--- config.mk ---
export PLATFORM = asap7
export DESIGN_NAME = branch_resolve_unit_flat
export DESIGN_NICKNAME = d
export VERILOG_FILES = /design/src/rtl/branch_resolve_unit_pkg.sv /design/src/rtl/branch_resolve_unit_if.sv /design/src/rtl/branch_resolve_unit_bht.sv /design/src/rtl/branch_resolve_unit.sv /design/src/flat_wrapper.sv
export SDC_FILE = /design/constraint.sdc
export NUM_CORES = 1
export LEC_CHECK = 0
export BUFFER_PORTS_ARGS = -buffer_cell BUFx4_ASAP7_75t_R
export CORE_UTILIZATION = 53
export CORNER = TC
export DETAILED_ROUTE_END_ITERATION = 10
export GPL_TIMING_DRIVEN = 0
export PLACE_DENSITY = 0.79
export SLEW_MARGIN = 20
export SYNTH_ARGS = -nofsm -noshare
export SYNTH_HDL_FRONTEND = slang
export SYNTH_SLANG_ARGS = --single-unit
--- constraint.sdc ---
# times in ps, capacitances in fF
create_clock -name clk -period 405 [get_ports clk]
set_input_delay 0 -clock clk [delete_from_list [all_inputs] [get_ports clk]]
set_output_delay 0 -clock clk [all_outputs]
set_load 1 [all_outputs]
--- src/rtl/branch_resolve_unit_pkg.sv ---
// branch_resolve_unit_pkg: branch opcodes, condition helpers and BHT constants
package branch_resolve_unit_pkg;
  localparam int OPC_W = 6;
  localparam logic [1:0] BHT_INIT = 2'b01;
  localparam logic [OPC_W-1:0] I_ADD  = 6'h01;
  localparam logic [OPC_W-1:0] I_JMP  = 6'h20;
  localparam logic [OPC_W-1:0] I_JMPR = 6'h21;
  localparam logic [OPC_W-1:0] I_BEQ  = 6'h22;
  localparam logic [OPC_W-1:0] I_BNE  = 6'h23;
  localparam logic [OPC_W-1:0] I_BLT  = 6'h24;
  localparam logic [OPC_W-1:0] I_BGE  = 6'h25;
  localparam logic [OPC_W-1:0] I_BLTU = 6'h26;
  localparam logic [OPC_W-1:0] I_BGEU = 6'h27;

  function automatic logic is_cond(input logic [OPC_W-1:0] op);
    return op inside {I_BEQ, I_BNE, I_BLT, I_BGE, I_BLTU, I_BGEU};
  endfunction

  function automatic logic is_branch(input logic [OPC_W-1:0] op);
    return is_cond(op) | (op == I_JMP) | (op == I_JMPR);
  endfunction

  // eq/lt/ltu are the operand comparisons, computed at the caller's data width
  function automatic logic branch_cond(input logic [OPC_W-1:0] op, input logic eq, input logic lt, input logic ltu);
    return op == I_BEQ  ? eq :
           op == I_BNE  ? ~eq :
           op == I_BLT  ? lt :
           op == I_BGE  ? ~lt :
           op == I_BLTU ? ltu :
           op == I_BGEU ? ~ltu :
           (op == I_JMP) | (op == I_JMPR);
  endfunction
endpackage

--- src/rtl/branch_resolve_unit_if.sv ---
// branch_resolve_unit_if: filled-op input handshake and CDB output handshake
interface branch_resolve_unit_if #(
  parameter int DATA_W  = 32,
  parameter int INSTR_W = 6,
  parameter int TAG_W   = 3
);
  logic                    x_valid;
  logic                    x_ready;
  logic [TAG_W-1:0]        x_tag;
  logic [INSTR_W-1:0]      x_opcode;
  logic [DATA_W-1:0]       x_a1;
  logic [DATA_W-1:0]       x_a2;
  logic [DATA_W-1:0]       x_dst;
  logic [TAG_W+DATA_W-1:0] o_cdb;
  logic                    o_valid;
  logic                    o_ready;
  modport master (output x_valid, x_tag, x_opcode, x_a1, x_a2, x_dst, o_ready, input x_ready, o_cdb, o_valid);
  modport slave  (input x_valid, x_tag, x_opcode, x_a1, x_a2, x_dst, o_ready, output x_ready, o_cdb, o_valid);
endinterface

--- src/rtl/branch_resolve_unit_bht.sv ---
// branch_history_table: PC-indexed 2-bit saturating counters with one read and one update port
module branch_history_table
  import branch_resolve_unit_pkg::*;
#(
  parameter int BHT_W = 6
) (
  input  logic             clk,
  input  logic             nrst,
  input  logic [BHT_W-1:0] rd_idx,
  output logic             rd_take,
  input  logic             upd_en,
  input  logic [BHT_W-1:0] upd_idx,
  input  logic             upd_inc
);
  logic [1:0] cnt [2**BHT_W];

  assign rd_take = cnt[rd_idx][1];

  // saturating train; reads in the same cycle still see the old counter
  always_ff @(posedge clk or negedge nrst) begin
    if (!nrst) begin
      for (int i = 0; i < 2**BHT_W; i++) cnt[i] <= BHT_INIT;
    end else if (upd_en) begin
      cnt[upd_idx] <= upd_inc ? (cnt[upd_idx] == 2'd3 ? 2'd3 : cnt[upd_idx] + 2'd1)
                              : (cnt[upd_idx] == 2'd0 ? 2'd0 : cnt[upd_idx] - 2'd1);
    end
  end
endmodule

--- src/rtl/branch_resolve_unit.sv ---
// branch_resolve_unit: resolves branches to the CDB, tracks per-tag outcome, predicts via BHT
module branch_resolve_unit
  import branch_resolve_unit_pkg::*;
#(
  parameter int DATA_W  = 32,
  parameter int INSTR_W = OPC_W,
  parameter int TAG_W   = 3,
  parameter int PC_W    = 16,
  parameter int BHT_W   = 6
) (
  input  logic               clk,
  input  logic               nrst,
  input  logic               clear,
  input  logic               disp_valid,
  input  logic [TAG_W-1:0]   disp_tag,
  input  logic               disp_pred,
  branch_resolve_unit_if.slave xb,
  input  logic [PC_W-1:0]    pred_pc,
  output logic               pred_take,
  input  logic               commit_valid,
  input  logic [TAG_W-1:0]   commit_tag,
  input  logic [INSTR_W-1:0] commit_opcode,
  input  logic [PC_W-1:0]    commit_pc,
  output logic               pred_condition,
  output logic               true_condition,
  output logic               pred_miss,
  output logic               commit_err
);
  localparam int NT = 2**TAG_W;

  logic [NT-1:0] pred_r, true_r, res_r;
  logic          acc, x_br, x_cond, byp, c_cond, c_res;

  assign xb.x_ready = ~clear & (~xb.o_valid | xb.o_ready);
  assign acc    = xb.x_valid & xb.x_ready;
  assign x_br   = is_branch(xb.x_opcode);
  assign x_cond = branch_cond(xb.x_opcode, xb.x_a1 == xb.x_a2,
                              $signed(xb.x_a1) < $signed(xb.x_a2), xb.x_a1 < xb.x_a2);

  // exec result forwarded to commit when it resolves the committing tag this cycle
  assign byp            = acc & x_br & (xb.x_tag == commit_tag);
  assign c_cond         = is_cond(commit_opcode);
  assign c_res          = byp | res_r[commit_tag];
  assign pred_condition = pred_r[commit_tag];
  assign true_condition = byp ? x_cond : true_r[commit_tag];
  assign commit_err     = commit_valid & c_cond & ~c_res;
  assign pred_miss      = commit_valid & ((commit_opcode == I_JMPR) |
                          (c_cond & c_res & (true_condition ^ pred_condition)));

  // CDB output stage plus per-tag prediction/outcome bookkeeping; dispatch overrides exec
  always_ff @(posedge clk or negedge nrst) begin
    if (!nrst) begin
      xb.o_valid <= 1'b0;
      xb.o_cdb   <= '0;
      pred_r     <= '0;
      true_r     <= '0;
      res_r      <= '0;
    end else if (clear) begin
      xb.o_valid <= 1'b0;
      pred_r     <= '0;
      res_r      <= '0;
    end else begin
      if (acc) begin
        xb.o_cdb   <= {xb.x_tag, xb.x_dst};
        xb.o_valid <= 1'b1;
      end else if (xb.o_ready) begin
        xb.o_valid <= 1'b0;
      end
      if (acc && x_br) begin
        true_r[xb.x_tag] <= x_cond;
        res_r[xb.x_tag]  <= 1'b1;
      end
      if (disp_valid) begin
        pred_r[disp_tag] <= disp_pred;
        res_r[disp_tag]  <= 1'b0;
      end
    end
  end

  branch_history_table #(.BHT_W(BHT_W)) u_bht (
    .clk     (clk),
    .nrst    (nrst),
    .rd_idx  (pred_pc[BHT_W-1:0]),
    .rd_take (pred_take),
    .upd_en  (commit_valid & c_cond & c_res & ~clear),
    .upd_idx (commit_pc[BHT_W-1:0]),
    .upd_inc (true_condition)
  );
endmodule

--- src/flat_wrapper.sv ---
// flat-port wrapper written by rule: the top's interface ports become plain ports
module branch_resolve_unit_flat import branch_resolve_unit_pkg::*;
#(
  parameter int DATA_W  = 32,
  parameter int INSTR_W = OPC_W,
  parameter int TAG_W   = 3,
  parameter int PC_W    = 16,
  parameter int BHT_W   = 6
)
  (clk, nrst, clear, disp_valid, disp_tag, disp_pred, pred_pc, pred_take, commit_valid, commit_tag, commit_opcode, commit_pc, pred_condition, true_condition, pred_miss, commit_err, xb_x_valid, xb_x_tag, xb_x_opcode, xb_x_a1, xb_x_a2, xb_x_dst, xb_o_ready, xb_x_ready, xb_o_cdb, xb_o_valid);
  branch_resolve_unit_if #(.DATA_W(DATA_W), .INSTR_W(INSTR_W), .TAG_W(TAG_W)) xb_i ();
  input  logic clk;
  input  logic nrst;
  input  logic clear;
  input  logic disp_valid;
  input  logic [TAG_W-1:0] disp_tag;
  input  logic disp_pred;
  input  logic [PC_W-1:0] pred_pc;
  output logic pred_take;
  input  logic commit_valid;
  input  logic [TAG_W-1:0] commit_tag;
  input  logic [INSTR_W-1:0] commit_opcode;
  input  logic [PC_W-1:0] commit_pc;
  output logic pred_condition;
  output logic true_condition;
  output logic pred_miss;
  output logic commit_err;
  input wire logic [$bits(xb_i.x_valid)-1:0] xb_x_valid;
  input wire logic [$bits(xb_i.x_tag)-1:0] xb_x_tag;
  input wire logic [$bits(xb_i.x_opcode)-1:0] xb_x_opcode;
  input wire logic [$bits(xb_i.x_a1)-1:0] xb_x_a1;
  input wire logic [$bits(xb_i.x_a2)-1:0] xb_x_a2;
  input wire logic [$bits(xb_i.x_dst)-1:0] xb_x_dst;
  input wire logic [$bits(xb_i.o_ready)-1:0] xb_o_ready;
  output wire logic [$bits(xb_i.x_ready)-1:0] xb_x_ready;
  output wire logic [$bits(xb_i.o_cdb)-1:0] xb_o_cdb;
  output wire logic [$bits(xb_i.o_valid)-1:0] xb_o_valid;
  assign xb_i.x_valid = xb_x_valid;
  assign xb_i.x_tag = xb_x_tag;
  assign xb_i.x_opcode = xb_x_opcode;
  assign xb_i.x_a1 = xb_x_a1;
  assign xb_i.x_a2 = xb_x_a2;
  assign xb_i.x_dst = xb_x_dst;
  assign xb_i.o_ready = xb_o_ready;
  assign xb_x_ready = xb_i.x_ready;
  assign xb_o_cdb = xb_i.o_cdb;
  assign xb_o_valid = xb_i.o_valid;
  branch_resolve_unit #(.DATA_W(DATA_W), .INSTR_W(INSTR_W), .TAG_W(TAG_W), .PC_W(PC_W), .BHT_W(BHT_W)) u_core (.clk(clk), .nrst(nrst), .clear(clear), .disp_valid(disp_valid), .disp_tag(disp_tag), .disp_pred(disp_pred), .xb(xb_i), .pred_pc(pred_pc), .pred_take(pred_take), .commit_valid(commit_valid), .commit_tag(commit_tag), .commit_opcode(commit_opcode), .commit_pc(commit_pc), .pred_condition(pred_condition), .true_condition(true_condition), .pred_miss(pred_miss), .commit_err(commit_err));
endmodule
==> results of run 1 <==
state kept, by name (all words and copies together) (netlist names):
signal,cells
u_core.res_r,8
u_core.xb.o_cdb,35
u_core.pred_r,8
u_core.u_bht.cnt,128
u_core.true_r,8
u_core.xb.o_valid,1
per-layer routing:
layer	up-vias	GRT usage, %
M7	-	0
M6	4	0
M5	8	2.74
M4	144	6.37
M3	1273	29.5
M2	8286	31.1
M1	5452	-
area by class of cell:
class                      count  area [um^2]  share of cell area, %
clock buffer                  21         4.18                   1.84
tie                          188         8.22                   3.62
multi-input combinational    884         92.3                   40.6
tap                          134         3.91                   1.72
sequential                   188         71.3                   31.4
clock inverter                11         1.57                  0.693
inverter                     159         7.03                   3.09
buffer                        73         7.09                   3.12
timing repair buffer         350         31.7                   13.9
stage by stage:
step / worst slack, ps / instance area [um^2] / util, % / std cells / setup TNS [ps]
2_1_floorplan: 2.51 / 185 / - / 1493 / 0
3_5_place_dp: -59.4 / 207 / 63.0 / 1799 / -5729
6_report: 3.99 / 227 / 69.0 / 2008 / 0
5_1_grt: -6.91 / 227 / 69.0 / 2008 / -21.6
3_3_place_gp: -61.5 / 206 / 62.7 / 1797 / -5812
4_1_cts: 1.12 / 225 / 68.3 / 1990 / 0
cell families after synthesis:
group / count (synthesis) / share of synthesized area (%)
adder cells (fa/ha/maj): 5 / 0.371
AND/OR/NAND/NOR: 449 / 23.1
buffers and inverters: 233 / 7.53
XOR/XNOR: 24 / 2.18
other: 1 / 0.0247
AO/OA/AOI/OAI: 406 / 26.5
flip-flops: 188 / 40.3
worst max path at each step:
stage | start | to | slack, ps
final | u_core.u_bht.cnt[2] | u_core.u_bht.cnt[34] | 4
after global routing | u_core.xb.o_valid | pred_miss | -7
after CTS | u_core.xb.o_valid | pred_miss | 1
after detailed placement | commit_pc[1] | u_core.u_bht.cnt[100] | -59
after global placement | commit_pc[1] | u_core.u_bht.cnt[100] | -62
after floorplan | u_core.xb.o_valid | u_core.u_bht.cnt[113] | 3
placed cells by master, fill, tap and decap left out, types with 9 or more instances in the layout:
cell / Yosys / layout
BUFx2: 56 / 214
DFFASRHQNx1: 188 / 188
TIEHIx1: 1 / 188
NAND2x1: 174 / 174
BUFx4: 0 / 169
INVx1: 157 / 156
OA21x2: 145 / 145
OR3x1: 102 / 102
AO21x1: 94 / 94
OA211x2: 62 / 62
AND2x2: 46 / 46
OA22x2: 43 / 43
AND3x1: 27 / 26
OR2x2: 26 / 26
BUFx3: 6 / 24
BUFx10: 0 / 20
NOR2x1: 19 / 19
AND4x1: 19 / 19
OR4x1: 18 / 17
XOR2x2: 15 / 15
XNOR2x2: 9 / 9
AO31x2: 9 / 9
OA33x2: 9 / 9
power breakdown:
group | total, uW | switching, uW | internal [uW]
clock network | 458 | 227 | 231
registers | 465 | 10.8 | 454
logic | 373 | 183 | 190
worst register-to-register path, stage by stage, from the launching register on:
cell and delay, ps:
DFFASRHQNx1 71, OR3x1 35, OA211x2 39, AO31x2 24, AND4x1 22, AND4x2 24
AND2x2 22, OR4x1 36, OA211x2 40, BUFx12f 26, BUFx12f 29, OA21x2 24
timing repair:
| item | 4_1_cts | 5_1_grt |
|---|---|---|
| hold buffers | 157 | 4 |
| pin swaps | 6 | 8 |
| setup buffers | 3 | 14 |
| endpoints found under the setup margin | 125 | 93 |
| hold endpoints to repair | 259 | 4 |
==> metrics.txt, run 1 <==
clock root buffer BUFx4; Yosys cell types 40; antenna-violating nets left 0; sequential-to-total area share from yosys stat 40.3%; Ant. Diodes 0; Critical Path Fanout Max 10; Synth Cell Area 177 um^2; crit path kind reg -> reg; GRT overflow 0; share of layout cells above drive strength 1 44.6%; Filler Cell Count 1,586; M4 WL 753 um; Die Height 20.3 um; CP max stage cell DFFASRHQNx1; DP Wirelength 3370 um; Die Wd 20.3 um; M2 wire length 1540 um; Req. time, crit path 484 ps; Skew-Pair Late Insertion Delay 90 ps; # clock sinks 188; Tcrit/Tclk final 99.0%; DR iter-0 viols 486; Placer Congestion 0.625; area grow syn2layout 28.5%; Pre-Repair DR Iteration Count 4; Initial Utilization 53.7%; actual slew at the worst max-slew pin 174 ps; top post-synthesis cells by count 188 x DFFASRHQNx1, 174 x NAND2x1, 157 x INVx1; Rows 67; share of the synthesized area in the top cell type 40.3%; max cap viols 0; Power, Total 1300 uW; top-count cell post-synth DFFASRHQNx1; Fin Clk Skew 7.35 ps; r2r worst-path depth 11; drc violations 0; GRT Overall Usage 14.3%; Yosys warning total 1; Min-Delay Endpoint u_core.true_r[7]; syn_area_per_cell 0.135 um^2; vias 15,200; Die ar. 411 um^2; maximum VDD drop 2800 uV; type of origin of the critical path flip-flop; CP delay by family, top simple AND/OR/NAND/NOR gates; largest net degree at the start of global routing 69; slew margin rel. 45.7%; Yosys reg bits 188; max incr delay on CP 71 ps; Avg WL per Cell 2.44 um; WL M3 2480 um; RR Endpoint u_core.u_bht.cnt[34]; core footprint 329 um^2; Reg2Reg Setup Slack 4 ps; Final setup viols 0; IO Count 199; Buf/Inv on CP 2; Num CTS Buffers 17; CTS clock-pin slew for the worst setup and hold paths 18 ps; Levels on crit path 11; worst hold path stage count 6; H-tree Lvls 4; final hold vios 0; Post-synth top flop DFFASRHQNx1; r2r startpoint u_core.u_bht.cnt[2]; worst min-delay path category in -> reg; P_leak 0.192 uW; Synth async-reset ratio 100%; P per Cell Area 5700 nW/um^2; Highest Signal Layer M7; Peak Freq 2.49 GHz; CP Capture Type flip-flop; vias in the first global route 13,600; CTS tree done; Tmin final 401 ps; status finished, final reports clean; fin nets 2,018; leading area contributor after synthesis DFFASRHQNx1; final WL 4900 um; hold path start xb_x_tag[0]; Synth area leaders DFFASRHQNx1 40%, NAND2x1 8.6%, OA21x2 8.4%; crit-path cells OR3x1 > OA211x2 > AO31x2 > AND4x1 > AND4x2 > AND2x2 > OR4x1 > OA211x2 > BUFx12f > BUFx12f > OA21x2; hold_ws 4.36 ps; RSZ-0062 raised after global routing true; vias per cell 7.55; first-pass GRT wire length 7330 um; fin. max-slew vios 0; Critical Path AT 480 ps; Port-buffer cells 170; Longest Clk Path Bufs 2; Mapped Cells 1,306
No activity file was read; power rests on OpenSTA's default activity.
==> inputs of run 2 (changes only) <==
- REMOVE_ABC_BUFFERS: unset -> 1
==> run 2 against run 1 <==
The flow now finishes with violations (setup timing). Worst hold slack worse by 4.0 ps. Non-clock buffer count down 63. Global-route usage fell by 0.64 points. Largest cell class unchanged.
==> metrics.txt, run 2 (synthesis results as in run 1) <==
fin nets 1,964; Critical Path AT 484 ps; Placer Congestion 0.580; Avg WL per Cell 2.38 um; fin cells 1,954; Num CTS Buffers 17; hold_ws 0.312 ps; vias in the first global route 13,700; Port-buffer cells 178; final hold vios 0; r2r worst-path depth 9; DP Wirelength 2890 um; Die Height 20.3 um; GRT Overall Usage 13.6%; Initial Utilization 53.7%; fin. max-slew vios 0; Peak Freq 2.45 GHz; slew margin rel. 44.2%; largest net degree at the start of global routing 69; antenna-violating nets left 0; M4 WL 759 um; WL M3 2350 um; CP max stage cell OR3x2; Final setup viols 13; Fin Clk Skew 6.72 ps; share of layout cells above drive strength 1 43.4%; type of origin of the critical path input pin; share of power burned in combinational logic 27.9%; GRT overflow 0; crit path kind in -> reg; crit-path cells BUFx4 > INVx1 > OR3x2 > OA22x2 > AND5x1 > OR4x1 > AND4x2 > AND2x2 > OR4x2 > OA211x2 > OA21x2; most frequent cells in the layout 188 x DFFASRHQNx1, 188 x TIEHIx1, 177 x BUFx4, 172 x NAND2x1, 156 x INVx1; Worst Slack Setup Final -3.56 ps; # clock sinks 188; internal power 833 uW; Tcrit/Tclk final 101%; Pre-Repair DR Iteration Count 4; clock root buffer BUFx4; P_leak 0.186 uW; Ant. Diodes 0; Rows 67; H-tree Lvls 4; DR iter-0 viols 388; Post-Place Cells 1,738; P_sw 419 uW; status complete, but fails checks; core footprint 329 um^2; IO Count 199; sequential share of power 37.1%; Largest regs u_core.u_bht.cnt x128, u_core.xb.o_cdb x35; Power, Total 1250 uW; Filler Cell Count 1,604; RSZ-0062 raised after global routing true; Reg2Reg Setup Slack -1 ps; Skew-Pair Late Insertion Delay 89 ps; P per Cell Area 5600 nW/um^2; max reg flops 128; Sw Share 33.5%; max incr delay on CP 73 ps; first-pass GRT wire length 7120 um; vias 14,800; CTS tree done; Die Wd 20.3 um; Clk pwr share 35.0%; Longest Clk Path Bufs 2; Critical Path Fanout Max 21; Tmin final 409 ps; maximum VDD drop 2970 uV; Die ar. 411 um^2; actual slew at the worst max-slew pin 179 ps; largest register by flop count u_core.u_bht.cnt; CTS clock-pin slew for the worst setup and hold paths 20 ps; Setup TNS -22.5 ps; Req. time, crit path 480 ps; drc violations 0; max cap viols 0; area grow syn2layout 26.3%; worst min-delay path category in -> async; failing checks setup timing; CP Capture Type flip-flop; vias per cell 7.60; M2 wire length 1450 um; final WL 4650 um
## run 2: area by class of cell
class | instances | area [um^2] | area share (%)
inverters | 159 | 7.03 | 3.15
clock inverters | 13 | 2.10 | 0.940
clock buffers | 19 | 3.78 | 1.69
multi-input cells | 893 | 93.8 | 42.0
well taps | 134 | 3.91 | 1.75
flip-flops and latches | 188 | 71.3 | 31.9
tie cells | 188 | 8.22 | 3.68
repair buffers | 360 | 33.2 | 14.9
## run 2: power by group through the flow
stage	combinational [uW]	sequential, uW	clock, uW
global route	363	465	453
global placement	297	477	0
finish	349	465	438
detailed placement	303	476	0
CTS	343	465	437
floorplan	175	475	0
## run 2: final timing paths
check / end / startpoint
min in group clk: u_core.xb.o_cdb[12] / xb_x_dst[12]
min: u_core.u_bht.cnt[123] / nrst
max in group asynchronous: u_core.u_bht.cnt[0] / nrst
max reg2reg: u_core.u_bht.cnt[44] / u_core.u_bht.cnt[83]
min reg2reg: u_core.u_bht.cnt[6] / u_core.u_bht.cnt[6]
max: u_core.u_bht.cnt[44] / commit_pc[1]
## run 2: worst max-delay path, delay by kind of cell
family	cells	cell delay (ps)
simple gates	6	244
compound gates	3	140
buf+inv	2	74
## run 2: what timing repair did
item | 4_1_cts | 5_1_grt
setup endpoints to repair | 129 | 77
setup buffers | 7 | 13
hold endpoints to repair | 267 | 0
hold buffers | 155 | 0
pin swaps | 9 | 8
cloned | 9 | 0
## run 2: through the flow
step	utilization (%)	setup WS, ps	cell area, um^2
finish	67.9	-3.56	223
global route	67.9	-2.56	223
CTS	67.4	2.48	222
detailed placement	61.6	-184	203
global placement	61.0	-230	201
floorplan	-	-141	179
## run 2: routing by layer
metal,share of wire (%),vias up,GRT usage (%)
M1,-,5369,-
M2,31,8023,29.0
M3,51,1346,28.6
M4,16,107,6.23
M5,2.0,2,2.55
M6,0,2,0
M7,0,-,0
==> inputs of run 3 (changes only) <==
- TNS_END_PERCENT: unset -> 50
==> run 3 against run 2 <==
Maximum frequency fell by 0.40%. Sequential cell count stayed put. Register-to-register slack is essentially flat. Sequential power is essentially flat. Non-clock buffer count rose by 1. Total power hardly changed. Combinational power is essentially flat. Clock-buffer cell count unchanged. Setup slack got worse by 1.7 ps. The flow finishes with violations (hold timing, setup timing). Final area hardly changed. Clock power hardly changed. Critical path type unchanged.
==> metrics.txt, run 3 (synthesis results as in run 1) <==
WL M3 2340 um; post-layout instance area 223 um^2; RSZ-0062 raised after global routing true; Post-DP Area 203 um^2; Num CTS Buffers 17; Tcrit/Tclk final 101%; status complete, but fails checks; GRT Overall Usage 13.6%; IO Count 199; vias in the first global route 13,700; first-pass GRT wire length 7110 um; crit path kind in -> reg; P_leak 0.186 uW; CP Capture Type flip-flop; Longest Clk Path Bufs 2; P per Cell Area 5600 nW/um^2; Rows 67; most frequent cells in the layout 188 x DFFASRHQNx1, 188 x TIEHIx1, 177 x BUFx4, 172 x NAND2x1, 156 x INVx1; drc violations 0; Peak Freq 2.44 GHz; Die Height 20.3 um; final hold vios 1; GRT overflow 0; type of origin of the critical path input pin; Reg2Reg Setup Slack -1 ps; vias 15,000; Fin Clk Skew 7.34 ps; CTS clock-pin slew for the worst setup and hold paths 20 ps; Largest regs u_core.u_bht.cnt x128, u_core.xb.o_cdb x35; largest register by flop count u_core.u_bht.cnt; slew margin rel. 44.4%; antenna-violating nets left 0; area grow syn2layout 26.3%; Final setup viols 14; Critical Path Fanout Max 21; max reg flops 128; maximum VDD drop 2970 uV; # clock sinks 188; DP Wirelength 2890 um; Die Wd 20.3 um; Avg WL per Cell 2.38 um; largest net degree at the start of global routing 69; fin. max-slew vios 0; failing checks hold timing, setup timing; Initial Utilization 53.7%; Die ar. 411 um^2; Skew-Pair Late Insertion Delay 89 ps; r2r worst-path depth 9; core footprint 329 um^2; actual slew at the worst max-slew pin 178 ps; CTS tree done; M4 WL 753 um; Port-buffer cells 178; DR iter-0 viols 398; vias per cell 7.65; M2 wire length 1470 um; Worst Slack Setup Final -5.22 ps; Tmin final 410 ps; Pre-Repair DR Iteration Count 4; share of layout cells above drive strength 1 43.4%; Critical Path AT 485 ps; fin nets 1,965; Ant. Diodes 0; worst min-delay path category in -> async; H-tree Lvls 4; Req. time, crit path 480 ps; clock root buffer BUFx4; Placer Congestion 0.580; max cap viols 0; final WL 4650 um; hold_ws -0.849 ps; Setup TNS -38.6 ps; Highest Signal Layer M5
[run 3: per-stage QoR]
stage / setup slack (ps) / hold WS, ps / total power [uW] / util, % / instances
after floorplan: -141 / -26.7 / 650 / - / 1419
after global placement: -230 / 27.7 / 773 / 61.0 / 1731
after detailed placement: -184 / 15.8 / 779 / 61.6 / 1738
after CTS: 0.161 / 1.27 / 1240 / 67.4 / 1940
after global routing: -2.56 / 0.210 / 1280 / 67.9 / 1955
final: -5.22 / -0.849 / 1250 / 67.9 / 1955
[run 3: critical path: stages]
cell     delay [ps]
BUFx4            39
INVx1            36
OR3x2            73
OA22x2           45
AND5x1           26
OR4x1            41
AND4x2           27
AND2x2           23
OR4x2            55
OA211x2          63
OA21x2           32
[run 3: layout make-up]
type	instances	area [um^2]
multi-input combinational	893	93.8
clock inverter	13	2.10
tap	134	3.91
clock buffer	19	3.78
tie	188	8.22
fill	1605	106
timing repair buffer	361	33.3
sequential	188	71.3
inverter	159	7.03
[run 3: power by group]
| part | internal (uW) | switching (uW) |
|---|---|---|
| Clock | 212 | 225 |
| Sequential | 454 | 10.8 |
| Combinational | 167 | 182 |
| Total | 833 | 419 |
[run 3: timing repair]
action                                 in CTS  in global routing
pin swaps                                  10                  9
setup buffers                               6                 15
hold buffers                              155                  0
endpoints found under the hold margin     267                  0
setup endpoints to repair                 129                 79
gates cloned                                9                  0
[run 3: final timing paths]
kind                                            from               endpoint
worst max-delay path                    commit_pc[1]   u_core.u_bht.cnt[40]
worst min-delay path                            nrst  u_core.u_bht.cnt[123]
worst max register to register  u_core.u_bht.cnt[83]   u_core.u_bht.cnt[40]
worst min register to register   u_core.u_bht.cnt[6]    u_core.u_bht.cnt[6]
max in group asynchronous                       nrst    u_core.u_bht.cnt[0]
min in group clk                        xb_x_dst[12]    u_core.xb.o_cdb[12]
[run 3: metal layers]
layer	GRT usage (%)	vias to the layer above
M3	28.6	1374
M4	6.23	106
M2	29.0	8105
M5	2.55	0
M1	-	5371
M7	0	-
M6	0	0
